**src/rtl/game_screen_sequencer_if.sv**
```systemverilog
// Screen-sequencer bus: scan position, player/game inputs, printer pixel
// enables in; mode levels, overlay enable, frame tick and state out.
//   master : scan generator / game logic / printer side (drives inputs)
//   slave  : game_screen_sequencer
//   X, Y          scan column / row (PIXEL_DISPLAY_BIT+1 bits)
//   start_button  raw asynchronous player button, active-high
//   collision     game-logic death flag, single-cycle or level
//   en_start_game start-text pixel from printer
//   en_game_over  game-over-text pixel from printer
//   start         1 = game running
//   game_over     1 = game-over screen active
//   overlay_en    overlay pixel to draw this cycle
//   frame_tick    one-cycle pulse after the last pixel of a frame
//   state         current mode: 00 IDLE, 01 PLAY, 10 OVER
interface game_screen_sequencer_if #(
    parameter int unsigned PIXEL_DISPLAY_BIT = 9
);
    logic [PIXEL_DISPLAY_BIT:0] X;
    logic [PIXEL_DISPLAY_BIT:0] Y;
    logic                       start_button;
    logic                       collision;
    logic                       en_start_game;
    logic                       en_game_over;
    logic                       start;
    logic                       game_over;
    logic                       overlay_en;
    logic                       frame_tick;
    logic [1:0]                 state;

    modport master (
        output X, Y, start_button, collision, en_start_game, en_game_over,
        input  start, game_over, overlay_en, frame_tick, state
    );

    modport slave (
        input  X, Y, start_button, collision, en_start_game, en_game_over,
        output start, game_over, overlay_en, frame_tick, state
    );
endinterface

```
**src/rtl/game_screen_sequencer.sv**
```systemverilog
// Screen-mode controller for the start / game-over overlay printer.
// Mode changes requested by the button or the collision flag are held in a
// pending register and committed only at end-of-frame, so no screen tears.
// Also owns the start-text blink, the game-over hold timer and the final
// overlay pixel enable.
// Ports:
//   clock_25  25 MHz pixel clock
//   reset     asynchronous, active-low reset
//   bus       game_screen_sequencer_if.slave (see interface header)
// Optional build macro AUTO_RESTART_EN: when defined, the game-over screen
// returns to IDLE by itself once the hold time has elapsed.
module game_screen_sequencer #(
    parameter int unsigned PIXEL_DISPLAY_BIT = 9,
    parameter int unsigned H_LAST            = 799,
    parameter int unsigned V_LAST            = 524,
    parameter int unsigned BLINK_FRAMES      = 30,
    parameter int unsigned GAMEOVER_FRAMES   = 120
) (
    input  logic                    clock_25,
    input  logic                    reset,
    game_screen_sequencer_if.slave  bus
);

    localparam int unsigned XY_W  = PIXEL_DISPLAY_BIT + 1;
    localparam int unsigned CNT_W = 8;

    localparam logic [XY_W-1:0]  X_END     = XY_W'(H_LAST);
    localparam logic [XY_W-1:0]  Y_END     = XY_W'(V_LAST);
    localparam logic [CNT_W-1:0] CNT_MAX   = '1;
    localparam logic [CNT_W-1:0] BLINK_LIM = CNT_W'(BLINK_FRAMES);
    localparam logic [CNT_W-1:0] HOLD_LIM  = CNT_W'(GAMEOVER_FRAMES);

    typedef enum logic [1:0] {
        ST_IDLE = 2'b00,
        ST_PLAY = 2'b01,
        ST_OVER = 2'b10,
        ST_BAD  = 2'b11
    } state_t;

    typedef enum logic [1:0] {
        PEND_NONE = 2'b00,
        PEND_PLAY = 2'b01,
        PEND_OVER = 2'b10,
        PEND_IDLE = 2'b11
    } pend_t;

    state_t           state_q, state_d;
    pend_t            pend_q, pend_d;
    pend_t            ev;
    pend_t            pend_eff;
    logic [CNT_W-1:0] cnt_q, cnt_d, cnt_inc;
    logic             blink_q, blink_d;
    logic             start_q, start_d;
    logic             game_over_q, game_over_d;
    logic             overlay_q, overlay_d;
    logic             tick_q;
    logic             btn_meta, btn_sync, btn_prev;
    logic             eof;
    logic             btn_pulse;
    logic             hold_done;

    // Last pixel of the frame is being scanned: the commit point.
    assign eof       = (bus.X == X_END) && (bus.Y == Y_END);
    // One pulse per press, however long the button is held.
    assign btn_pulse = btn_sync & ~btn_prev;
    assign hold_done = (cnt_q >= HOLD_LIM);

    // Button synchroniser and edge-detect history.
    always_ff @(posedge clock_25 or negedge reset) begin
        if (!reset) begin
            btn_meta <= 1'b0;
            btn_sync <= 1'b0;
            btn_prev <= 1'b0;
        end else begin
            btn_meta <= bus.start_button;
            btn_sync <= btn_meta;
            btn_prev <= btn_sync;
        end
    end

    // State and output registers.
    always_ff @(posedge clock_25 or negedge reset) begin
        if (!reset) begin
            state_q     <= ST_IDLE;
            pend_q      <= PEND_NONE;
            cnt_q       <= '0;
            blink_q     <= 1'b1;
            start_q     <= 1'b0;
            game_over_q <= 1'b0;
            overlay_q   <= 1'b0;
            tick_q      <= 1'b0;
        end else begin
            state_q     <= state_d;
            pend_q      <= pend_d;
            cnt_q       <= cnt_d;
            blink_q     <= blink_d;
            start_q     <= start_d;
            game_over_q <= game_over_d;
            overlay_q   <= overlay_d;
            tick_q      <= eof;
        end
    end

    // Event capture, end-of-frame commit, frame counter, blink and overlay.
    always_comb begin
        state_d   = state_q;
        pend_d    = pend_q;
        cnt_d     = cnt_q;
        blink_d   = blink_q;
        overlay_d = 1'b0;
        ev        = PEND_NONE;
        cnt_inc   = (cnt_q == CNT_MAX) ? CNT_MAX : cnt_q + CNT_W'(1);

        case (state_q)
            ST_IDLE: begin
                if (btn_pulse) begin
                    ev = PEND_PLAY;
                end
                overlay_d = bus.en_start_game & blink_q;
            end
            ST_PLAY: begin
                if (bus.collision) begin
                    ev = PEND_OVER;
                end
            end
            ST_OVER: begin
`ifdef AUTO_RESTART_EN
                if (hold_done) begin
                    ev = PEND_IDLE;
                end
`else
                // Presses before the hold expires are dropped, not queued.
                if (hold_done && btn_pulse) begin
                    ev = PEND_IDLE;
                end
`endif
                overlay_d = bus.en_game_over;
            end
            default: begin
            end
        endcase

        // Newest event replaces the pending one, but a death is never lost
        // to a start request.
        pend_eff = pend_q;
        if ((ev != PEND_NONE) && !((pend_q == PEND_OVER) && (ev == PEND_PLAY))) begin
            pend_eff = ev;
        end
        pend_d = pend_eff;

        if (state_q == ST_BAD) begin
            state_d = ST_IDLE;
            pend_d  = PEND_NONE;
            cnt_d   = '0;
            blink_d = 1'b1;
        end else if (eof) begin
            if (pend_eff != PEND_NONE) begin
                pend_d = PEND_NONE;
                cnt_d  = '0;
                case (pend_eff)
                    PEND_PLAY: state_d = ST_PLAY;
                    PEND_OVER: state_d = ST_OVER;
                    default: begin
                        state_d = ST_IDLE;
                        blink_d = 1'b1;
                    end
                endcase
            end else if (state_q == ST_IDLE) begin
                // In IDLE the frame counter times the blink half-period.
                if (cnt_inc == BLINK_LIM) begin
                    blink_d = ~blink_q;
                    cnt_d   = '0;
                end else begin
                    cnt_d = cnt_inc;
                end
            end else begin
                cnt_d = cnt_inc;
            end
        end

        start_d     = (state_d == ST_PLAY);
        game_over_d = (state_d == ST_OVER);
    end

    assign bus.start      = start_q;
    assign bus.game_over  = game_over_q;
    assign bus.overlay_en = overlay_q;
    assign bus.frame_tick = tick_q;
    assign bus.state      = 2'(state_q);

endmodule

```
**src/flat_wrapper.sv**
```systemverilog
// flat-port wrapper written by rule: the top's interface ports become plain ports
module game_screen_sequencer_flat 
#(
    parameter int unsigned PIXEL_DISPLAY_BIT = 9,
    parameter int unsigned H_LAST            = 799,
    parameter int unsigned V_LAST            = 524,
    parameter int unsigned BLINK_FRAMES      = 30,
    parameter int unsigned GAMEOVER_FRAMES   = 120
)
  (clock_25, reset, bus_X, bus_Y, bus_start_button, bus_collision, bus_en_start_game, bus_en_game_over, bus_start, bus_game_over, bus_overlay_en, bus_frame_tick, bus_state);
  game_screen_sequencer_if #(.PIXEL_DISPLAY_BIT(PIXEL_DISPLAY_BIT)) bus_i ();
  input  logic clock_25;
  input  logic reset;
  input wire logic [$bits(bus_i.X)-1:0] bus_X;
  input wire logic [$bits(bus_i.Y)-1:0] bus_Y;
  input wire logic [$bits(bus_i.start_button)-1:0] bus_start_button;
  input wire logic [$bits(bus_i.collision)-1:0] bus_collision;
  input wire logic [$bits(bus_i.en_start_game)-1:0] bus_en_start_game;
  input wire logic [$bits(bus_i.en_game_over)-1:0] bus_en_game_over;
  output wire logic [$bits(bus_i.start)-1:0] bus_start;
  output wire logic [$bits(bus_i.game_over)-1:0] bus_game_over;
  output wire logic [$bits(bus_i.overlay_en)-1:0] bus_overlay_en;
  output wire logic [$bits(bus_i.frame_tick)-1:0] bus_frame_tick;
  output wire logic [$bits(bus_i.state)-1:0] bus_state;
  assign bus_i.X = bus_X;
  assign bus_i.Y = bus_Y;
  assign bus_i.start_button = bus_start_button;
  assign bus_i.collision = bus_collision;
  assign bus_i.en_start_game = bus_en_start_game;
  assign bus_i.en_game_over = bus_en_game_over;
  assign bus_start = bus_i.start;
  assign bus_game_over = bus_i.game_over;
  assign bus_overlay_en = bus_i.overlay_en;
  assign bus_frame_tick = bus_i.frame_tick;
  assign bus_state = bus_i.state;
  game_screen_sequencer #(.PIXEL_DISPLAY_BIT(PIXEL_DISPLAY_BIT), .H_LAST(H_LAST), .V_LAST(V_LAST), .BLINK_FRAMES(BLINK_FRAMES), .GAMEOVER_FRAMES(GAMEOVER_FRAMES)) u_core (.clock_25(clock_25), .reset(reset), .bus(bus_i));
endmodule
```
**config.mk**
```make
export PLATFORM = ihp-sg13g2
export DESIGN_NAME = game_screen_sequencer_flat
export DESIGN_NICKNAME = d
export VERILOG_FILES = /design/src/rtl/game_screen_sequencer_if.sv /design/src/rtl/game_screen_sequencer.sv /design/src/flat_wrapper.sv
export SDC_FILE = /design/constraint.sdc
export NUM_CORES = 1
export LEC_CHECK = 0
export BUFFER_PORTS_ARGS = -buffer_cell sg13g2_buf_2
export CORE_AREA = 25 25 95 98
export CTS_CLUSTER_SIZE = 4
export DETAILED_ROUTE_END_ITERATION = 8
export DIE_AREA = 0 0 120 123
export PLACE_DENSITY_LB_ADDON = 0.12
export SLEW_MARGIN = 20
export SYNTH_ARGS = -nofsm -noshare
export SYNTH_HDL_FRONTEND = slang
export SYNTH_SLANG_ARGS = --single-unit
```
**constraint.sdc**
```tcl
create_clock -name clock_25 -period 2.4 [get_ports clock_25]
set_clock_uncertainty 0.05 [all_clocks]
set_input_delay 0.24 -clock clock_25 [delete_from_list [all_inputs] [get_ports clock_25]]
set_output_delay 0.24 -clock clock_25 [all_outputs]
set_load 0.03 [all_outputs]
```
==> impl_metrics.py, run 1 <==
metrics = {
    "run_status": {
        "status": "finished clean",
    },
    "die": {
        "rows": 18,
        "initial_utilization_pct": 42.0,
        "tap_cells": 0,
        "core_region_area_sq_um": 4700,
        "die_y_um": 123,
        "pin_count": 32,
        "dieWidth_um": 120,
        "die_area_sq_um": 14800,
    },
    "sta": {
        "drv_slew": 0,
        "fin_crit_ns": 1.45,
        "hold_viol": 0,
        "finalSetupViolations": 0,
        "max_freq_mhz": 689,
        "worst_pin_slew_ns": 0.366,
        "setup_tns_ns": 0,
        "rsz0062_at_grt": "no",
        "drv_fanout": 0,
        "period_share_pct": 60.5,
        "slew_headroom_pct": 85.4,
    },
    "power_and_ir_drop": {
        "seq_power_share_pct": 74.2,
        "p_sw_w": 0.0000808,
        "total_leakage_power_nw": 159,
        "peakVddDrop_v": 0.00123,
        "internal_power_w": 0.000461,
        "combPwrFrac_pct": 5.1,
        "switching_share_pct": 14.9,
        "power_density_nw_per_um2": 235,
        "clockPowerShare_pct": 20.7,
    },
    "yosys": {
        "netlist_instances": 137,
        "ys_seq_elements": 18,
        "synth_cell_types": 25,
        "yosys_warnings": 1,
        "syn_nets": 163,
        "synth_area_per_cell_sq_um": 14.4,
        "synth-seq-area-share_pct": 44.7,
        "syn_area_sq_um": 1970,
    },
    "setup_path": {
        "crit_chain": "buf_1, nor4_1, a21oi_1, nand3_1, o21ai_1, a21o_1",
        "arrival_ns": 1.48,
        "cp_top_family": "compound AO/OA/AOI/OAI gates",
        "critPathBufInv": 1,
        "path_class": "register to register",
        "endpoint_kind": "register",
        "critPathMaxStageDelay_ns": 0.27,
        "start_kind": "register",
        "worst-path-max-fanout": 8,
        "cp_slowest_cell": "dfrbpq_1",
        "cp.required_ns": 2.42,
    },
    "global_routing": {
        "grt_pass1_vias": 1077,
        "antenna_found_initial": 0,
        "grt_pass1_wl_mm": 6.96,
        "grt_max_degree": 9,
        "grt_overflow": 0,
        "track_usage_pct": 4.24,
    },
    "clock_network": {
        "numCtsBuffers": 5,
        "ctsHoldBuffers": 0,
        "cts_post_setup_buffers_inserted": 0,
        "clk_latency_ns": 0.19,
        "cts_resized": 0,
        "clockBufferDepth": 2,
        "cts_tree": "done",
        "clkTransAtPathRegs_ns": 0.06,
        "htree_num_levels": 2,
        "cts-root-buf": "buf_2",
        "cts_sinks": 18,
    },
    "finish": {
        "layout_commonest_cell": "buf_2",
        "area_delta_synth_final_pct": 17.0,
        "antenna_cells": 0,
        "stdcell_count": 175,
        "n_fill_cell": 290,
        "most-common-layout-cells": "buf_2, nor2_1, dfrbpq_1",
        "final_nets": 201,
        "final_core_util_pct": 49.1,
        "layout-drive-gt1-share_pct": 23.4,
    },
    "detailed_routing": {
        "wl_per_cell_um": 24.3,
        "drt-pass1-iter-count": 4,
        "drc_errors": 0,
        "num_vias": 1041,
        "drt_iter0_drc": 69,
        "postRouteAntennaNets": 0,
        "viasPerCell": 5.95,
        "wl_mm": 4.25,
    },
    "worst_hold_path": {
        "min_path_type": "primary input to register",
    },
    "run": {
        "drv_cap": 0,
    },
    "placement": {
        "dp_hpwl_mm": 3.48,
        "io_buffers": 31,
        "gp_congestion": 0.566,
        "place_inst": 168,
    },
}
==> power by group through the flow <==
stage          sequential (W)  combinational, W  clock [W]
2_1_floorplan        0.000410        0.00000667          0
3_3_place_gp         0.000409         0.0000265          0
3_5_place_dp         0.000409         0.0000276          0
4_1_cts              0.000402         0.0000276   0.000115
5_1_grt              0.000401         0.0000297   0.000128
6_report             0.000402         0.0000274   0.000112
==> final cells by class <==
type                            instances  area, sq um  area share, %
Clock buffer                            5         45.4           1.96
Clock inverter                          2         10.9          0.471
Inverter                                9         50.8           2.20
Multi-Input combinational cell        104          996           43.1
Sequential cell                        18          882           38.2
Timing Repair Buffer                   37          325           14.1
==> cell usage after synthesis <==
| cell type | instances | area share, % |
|---|---|---|
| a22oi_1 | 5 | 2.7 |
| o21ai_1 | 8 | 3.7 |
| inv_2 | 1 | 0.37 |
| nand2b_1 | 6 | 2.8 |
| nor4_2 | 2 | 2.2 |
| nand2b_2 | 2 | 1.5 |
| and3_1 | 1 | 0.64 |
| nor3_1 | 3 | 1.4 |
| nand3b_1 | 2 | 1.3 |
| and4_1 | 2 | 1.5 |
| nor4_1 | 2 | 1.1 |
| nor2_1 | 18 | 6.6 |
| or4_1 | 1 | 0.74 |
| buf_1 | 5 | 1.8 |
| nand3_1 | 7 | 3.2 |
| inv_1 | 8 | 2.2 |
| or3_1 | 1 | 0.64 |
| dfrbpq_1 | 18 | 45 |
| nand4_1 | 6 | 3.3 |
| a21o_1 | 6 | 3.9 |
| buf_2 | 1 | 0.46 |
| a21oi_1 | 9 | 4.1 |
| nand2_1 | 15 | 5.5 |
| and2_1 | 2 | 0.92 |
| nor2b_1 | 6 | 2.8 |
==> flip-flops by register name, indices dropped and copies added (netlist names) <==
register	flops
u_core.blink_q	1
u_core.btn_meta	1
u_core.btn_prev	1
u_core.btn_sync	1
u_core.bus.frame_tick	1
u_core.bus.game_over	1
u_core.bus.overlay_en	1
u_core.bus.start	1
u_core.cnt_q	8
u_core.pend_q	2
==> cells by family (layout without fill, tap and decap cells) <==
family / Yosys count / count (layout) / synth area share [%]
flops: 18 / 18 / 44.7
compound gates: 28 / 28 / 14.4
simple gates: 76 / 76 / 36.0
buf+inv: 15 / 53 / 4.87
==> path summary, 6_finish.rpt <==
| path | start | endpoint | slack, ns | cells past startpoint |
|---|---|---|---|---|
| max | u_core.bus.start | u_core.cnt_q[5] | 0.95 | 6 |
| min | bus_start_button | u_core.btn_meta | 0.08 | 1 |
| max reg2reg | u_core.bus.start | u_core.cnt_q[5] | 0.95 | 6 |
| min reg2reg | u_core.btn_meta | u_core.btn_sync | 0.15 | 0 |
| max in group asynchronous | reset | u_core.bus.frame_tick | 1.83 | 2 |
| min in group asynchronous | reset | u_core.cnt_q[2] | 0.18 | 1 |
==> metrics by stage <==
step | setup slack (ns) | area (sq um) | total power, W | hold WS [ns]
3_5_place_dp | 0.814 | 2250 | 0.000436 | 0.137
2_1_floorplan | 1.08 | 1970 | 0.000416 | 0.134
4_1_cts | 0.943 | 2310 | 0.000545 | 0.0736
3_3_place_gp | 0.826 | 2250 | 0.000435 | 0.135
5_1_grt | 0.766 | 2310 | 0.000559 | 0.0575
6_report | 0.948 | 2310 | 0.000542 | 0.0830
==> routing by layer <==
layer   routed length [um]  up-vias  GRT usage, %
Metal1                   -      567             -
Metal4                  61        0             0
Metal5                   0        -             0
Metal3                1970       19          6.83
Metal2                2220      455          10.4
Note: power is estimated with default switching activity, not from simulation.
==> run 2: changes to the inputs <==
==> constraint.sdc (replaced) <==
create_clock -name clock_25 -period 1.4 [get_ports clock_25]
set_clock_uncertainty 0.05 [all_clocks]
set_input_delay 0.14 -clock clock_25 [delete_from_list [all_inputs] [get_ports clock_25]]
set_output_delay 0.14 -clock clock_25 [all_outputs]
set_load 0.03 [all_outputs]
==> run 2 against run 1 <==
Compared with the run above: first-iteration DRC count grew 110%; worst hold slack worse by 0.012 ns; via count rose by 5.0%; sequential power rose by 71%; core utilization up 2.0 points; cell area is 4.1% higher; total power is 72% higher; flip-flop and latch count unchanged; final cell count is 5.7% higher; non-clock buffer count rose by 10; critical endpoint is now u_core.cnt_q[4]; global-route usage rose by 0.14 points; largest cell class unchanged.
==> impl_metrics.py, run 2 (synthesis results as in run 1) <==
metrics = {
    "run_status": {
        "status": "finished clean",
    },
    "power_and_ir_drop": {
        "p_total_w": 0.000933,
        "power_density_nw_per_um2": 388,
        "total_leakage_power_nw": 155,
        "peakVddDrop_v": 0.00290,
    },
    "global_routing": {
        "grt_max_degree": 9,
        "antenna_found_initial": 0,
        "grt_overflow": 0,
        "grt_pass1_wl_mm": 7.06,
        "track_usage_pct": 4.38,
        "grt_pass1_vias": 1095,
    },
    "detailed_routing": {
        "dr_wl_metal3_mm": 2.04,
        "drc_errors": 0,
        "postRouteAntennaNets": 0,
        "drt-metal2-wl_mm": 2.27,
        "wl_metal4_um": 139,
        "viasPerCell": 5.91,
        "drt_iter0_drc": 142,
        "wl_per_cell_um": 24.0,
        "num_vias": 1093,
        "drt-pass1-iter-count": 4,
        "wl_mm": 4.45,
    },
    "run": {
        "drv_cap": 0,
    },
    "sta": {
        "hold_viol": 0,
        "max_freq_mhz": 776,
        "worst_pin_slew_ns": 0.239,
        "layout_setup_ws_ns": 0.111,
        "slew_headroom_pct": 90.5,
        "fin_crit_ns": 1.29,
        "drv_slew": 0,
        "rsz0062_at_grt": "no",
        "setup_tns_ns": 0,
        "finalSetupViolations": 0,
        "holdWs_ns": 0.0712,
        "period_share_pct": 92.1,
        "drv_fanout": 0,
    },
    "setup_path": {
        "reg2reg_from": "u_core.cnt_q[0]",
        "start_kind": "register",
        "crit_chain": "nand3_1, a22oi_1, or3_1, nand4_1, buf_4, a21o_1, o21ai_1",
        "path_class": "register to register",
        "r2r_slack_ns": 0.11,
        "arrival_ns": 1.29,
        "critPathMaxStageDelay_ns": 0.26,
        "r2r-end": "u_core.cnt_q[4]",
        "cp_slowest_cell": "dfrbpq_1",
        "worst-path-max-fanout": 8,
        "endpoint_kind": "register",
        "cp.required_ns": 1.40,
        "ff2ff_path_depth": 7,
    },
    "finish": {
        "top_register": "u_core.cnt_q",
        "reg_top3": "u_core.cnt_q: 8 flops, u_core.pend_q: 2 flops",
        "antenna_cells": 0,
        "largest_register_ffs": 8,
        "n_fill_cell": 275,
        "stdcell_area_sq_um": 2400,
        "layout_commonest_cell": "buf_2",
        "most-common-layout-cells": "buf_2, dfrbpq_1, nor2_1",
        "final_nets": 211,
        "layout-drive-gt1-share_pct": 23.8,
        "area_delta_synth_final_pct": 21.8,
    },
    "die": {
        "initial_utilization_pct": 42.0,
        "rows": 18,
        "tap_cells": 0,
        "die_area_sq_um": 14800,
        "core_region_area_sq_um": 4700,
        "pin_count": 32,
        "dieWidth_um": 120,
        "die_y_um": 123,
    },
    "worst_hold_path": {
        "min_path_type": "primary input to async pin",
    },
    "clock_network": {
        "cts_sinks": 18,
        "clk_latency_ns": 0.20,
        "numCtsBuffers": 5,
        "clkTransAtPathRegs_ns": 0.06,
        "htree_num_levels": 2,
        "clockBufferDepth": 2,
        "cts_tree": "done",
        "cts-root-buf": "buf_2",
    },
    "placement": {
        "placed_area_sq_um": 2300,
        "io_buffers": 31,
        "pre_cts_ws_ns": 0.0122,
        "gp_congestion": 0.565,
        "dp_hpwl_mm": 3.57,
    },
}
run 2: cell count changes in the layout (fill, tap and decap cells not counted), sizes merged:
cell,delta
buf,+9
dlygate4sd3,+1
run 2: how the worst max path moves through the flow:
stage | start | slack (ns) | end | cells past startpoint
5_1_grt | u_core.cnt_q[0] | 0.008 | u_core.cnt_q[4] | 7
2_1_floorplan | u_core.bus.game_over | 0.1 | u_core.cnt_q[5] | 7
3_5_place_dp | u_core.bus.game_over | 0.01 | u_core.cnt_q[4] | 7
4_1_cts | u_core.bus.game_over | 0.07 | u_core.cnt_q[5] | 7
3_3_place_gp | u_core.bus.game_over | 0.05 | u_core.cnt_q[4] | 7
6_report | u_core.cnt_q[0] | 0.11 | u_core.cnt_q[4] | 7
run 2: cell type report:
| cell class | count | area (sq um) | area share (%) |
|---|---|---|---|
| multi-input combinational | 104 | 1000 | 41.6 |
| clock buffer | 5 | 45.4 | 1.89 |
| clock inverter | 2 | 10.9 | 0.453 |
| inverter | 9 | 50.8 | 2.11 |
| timing repair buffer | 47 | 415 | 17.3 |
| sequential | 18 | 882 | 36.7 |
run 2: critical path, delay by kind of cell (launching register included):
kind / cells / cell delay (ns)
flops: 1 / 0.26
compound gates: 3 / 0.31
buf+inv: 1 / 0.12
simple gates: 3 / 0.39
run 2: layer usage:
layer,part of all wire (%),vias up,GRT usage (%)
Metal1,-,588,-
Metal2,51,477,10.4
Metal3,46,28,7.40
Metal4,3.1,0,0
Metal5,0,-,0
run 2: through the flow:
| step | cells | utilization (%) |
|---|---|---|
| 2_1_floorplan | 137 | - |
| 3_3_place_gp | 174 | 48.9 |
| 3_5_place_dp | 174 | 48.9 |
| 4_1_cts | 183 | 50.7 |
| 5_1_grt | 185 | 51.1 |
| 6_report | 185 | 51.1 |
run 2: timing repair:
| action | CTS | global route |
|---|---|---|
| hold buffers | 1 | 0 |
| gates resized for setup | 0 | 1 |
| hold endpoints to repair | 1 | 0 |
| endpoints found under the setup margin | 1 | 4 |
| pin swaps | 1 | 2 |
| setup buffers | 1 | 2 |
run 2: report_power, final:
group,internal (W),switching [W]
clock network,0.0000754,0.000121
logic,0.0000281,0.0000196
registers,0.000687,0.00000158
==> run 3: changes to the inputs <==
--- a/config.mk
+++ b/config.mk
@@ -6,10 +6,10 @@
 export NUM_CORES = 1
 export LEC_CHECK = 0
 export BUFFER_PORTS_ARGS = -buffer_cell sg13g2_buf_2
-export CORE_AREA = 25 25 95 98
+export CORE_AREA = 25 25 89 92
 export CTS_CLUSTER_SIZE = 4
 export DETAILED_ROUTE_END_ITERATION = 8
-export DIE_AREA = 0 0 120 123
+export DIE_AREA = 0 0 114 117
 export PLACE_DENSITY_LB_ADDON = 0.12
 export SLEW_MARGIN = 20
 export SYNTH_ARGS = -nofsm -noshare
==> run 3 against run 2 <==
Compared with the run above: final cell count shrank 1.1%; routed wire length grew 4.1%; flip-flop and latch count is the same; via count grew 3.9%; fmax shrank 0.23%; worst hold slack gained 0.011 ns.
==> impl_metrics.py, run 3 (synthesis results as in run 1) <==
metrics = {
    "sta": {
        "fin_crit_ns": 1.29,
        "worst_pin_slew_ns": 0.247,
        "period_share_pct": 92.3,
        "holdWs_ns": 0.0826,
        "drv_fanout": 0,
        "max_freq_mhz": 774,
        "finalSetupViolations": 0,
        "drv_slew": 0,
        "rsz0062_at_grt": "no",
        "setup_tns_ns": 0,
        "hold_viol": 0,
        "slew_headroom_pct": 90.1,
    },
    "clock_network": {
        "cts_resized": 0,
        "clk_latency_ns": 0.20,
        "htree_num_levels": 2,
        "cts-root-buf": "buf_2",
        "clockBufferDepth": 2,
        "clkTransAtPathRegs_ns": 0.06,
        "numCtsBuffers": 5,
        "cts_tree": "done",
        "cts_sinks": 18,
    },
    "detailed_routing": {
        "routed.top_layer": "Metal4",
        "drt-pass1-iter-count": 4,
        "wl_per_cell_um": 25.3,
        "drc_errors": 0,
        "drt_iter0_drc": 97,
        "dr_wl_metal3_mm": 2.15,
        "wl_metal4_um": 131,
        "drt-metal2-wl_mm": 2.35,
        "wl_mm": 4.63,
        "postRouteAntennaNets": 0,
        "num_vias": 1136,
        "viasPerCell": 6.21,
    },
    "power_and_ir_drop": {
        "switching_share_pct": 15.7,
        "p_sw_w": 0.000148,
        "seq_power_share_pct": 73.4,
        "total_leakage_power_nw": 118,
        "internal_power_w": 0.000791,
        "clockPowerShare_pct": 21.3,
        "power_density_nw_per_um2": 394,
        "combPwrFrac_pct": 5.3,
        "peakVddDrop_v": 0.00243,
    },
    "finish": {
        "antenna_cells": 0,
        "stdcell_area_sq_um": 2380,
        "largest_register_ffs": 8,
        "reg_top3": "u_core.cnt_q: 8 flops, u_core.pend_q: 2 flops",
        "layout-drive-gt1-share_pct": 24.0,
        "layout_commonest_cell": "buf_2",
        "top_register": "u_core.cnt_q",
        "most-common-layout-cells": "buf_2, nor2_1, dfrbpq_1",
        "area_delta_synth_final_pct": 20.7,
        "final_nets": 209,
        "final_core_util_pct": 58.5,
    },
    "global_routing": {
        "grt_pass1_wl_mm": 7.33,
        "grt_max_degree": 9,
        "track_usage_pct": 5.09,
        "antenna_found_initial": 0,
        "grt_overflow": 0,
        "grt_pass1_vias": 1117,
    },
    "die": {
        "die_y_um": 117,
        "dieWidth_um": 114,
        "pin_count": 32,
        "tap_cells": 0,
        "die_area_sq_um": 13300,
        "rows": 17,
        "core_region_area_sq_um": 4070,
        "initial_utilization_pct": 48.5,
    },
    "setup_path": {
        "endpoint_kind": "register",
        "path_class": "register to register",
        "arrival_ns": 1.31,
        "start_kind": "register",
        "cp.required_ns": 1.42,
        "worst-path-max-fanout": 8,
    },
    "placement": {
        "placed_area_sq_um": 2300,
        "dp_hpwl_mm": 3.64,
        "io_buffers": 31,
        "gp_congestion": 0.561,
    },
    "run_status": {
        "status": "finished clean",
    },
    "run": {
        "drv_cap": 0,
    },
    "worst_hold_path": {
        "min_path_type": "primary input to register",
    },
}
run 3: repair_timing:
item	in CTS	in global routing
setup buffers	0	1
endpoints found under the hold margin	1	0
setup endpoints to repair	0	4
hold buffers	1	0
run 3: metal layers:
layer	global-route usage (%)	vias up
Metal1	-	580
Metal3	8.47	34
Metal2	12.2	522
Metal4	0	0
Metal5	0	-
run 3: worst paths after layout:
kind                                   start                    end  slack [ns]  cells after the start
max                          u_core.cnt_q[0]        u_core.cnt_q[3]        0.11                      7
min                        bus_en_start_game  u_core.bus.overlay_en        0.08                      3
max reg2reg                  u_core.cnt_q[0]        u_core.cnt_q[3]        0.11                      7
min reg2reg                  u_core.btn_meta        u_core.btn_sync        0.15                      0
max in group asynchronous              reset   u_core.bus.game_over        0.87                      2
min in group asynchronous              reset  u_core.bus.frame_tick        0.10                      1
run 3: power groups by stage:
| stage | sequential (W) | clock, W | combinational [W] |
|---|---|---|---|
| finish | 0.000689 | 0.000200 | 0.0000498 |
| global route | 0.000687 | 0.000230 | 0.0000538 |
| CTS | 0.000689 | 0.000204 | 0.0000497 |
| detailed placement | 0.000701 | 0 | 0.0000478 |
| global placement | 0.000701 | 0 | 0.0000454 |
| floorplan | 0.000702 | 0 | 0.0000114 |
run 3: metrics by stage:
stage,std cells,setup WS (ns),power (W)
floorplan,137,0.0967,0.000714
global placement,174,0.0814,0.000746
detailed placement,174,0.0762,0.000749
CTS,182,0.0852,0.000942
global route,183,0.0114,0.000971
finish,183,0.108,0.000939
run 3: critical path: stages, from the launching register on:
cell and delay (ns):
dfrbpq_1 0.27, nand3_1 0.18, a22oi_1 0.14, or3_1 0.12, nand4_1 0.11, buf_2 0.12
a21oi_1 0.08, a21o_1 0.09
run 3: cell type report:
class | instances | area (sq um)
Clock buffer | 5 | 45.4
Inverter | 9 | 50.8
Sequential cell | 18 | 882
Timing Repair Buffer | 45 | 397
Clock inverter | 2 | 10.9
Fill cell | 221 | 1690
Multi-Input combinational cell | 104 | 996
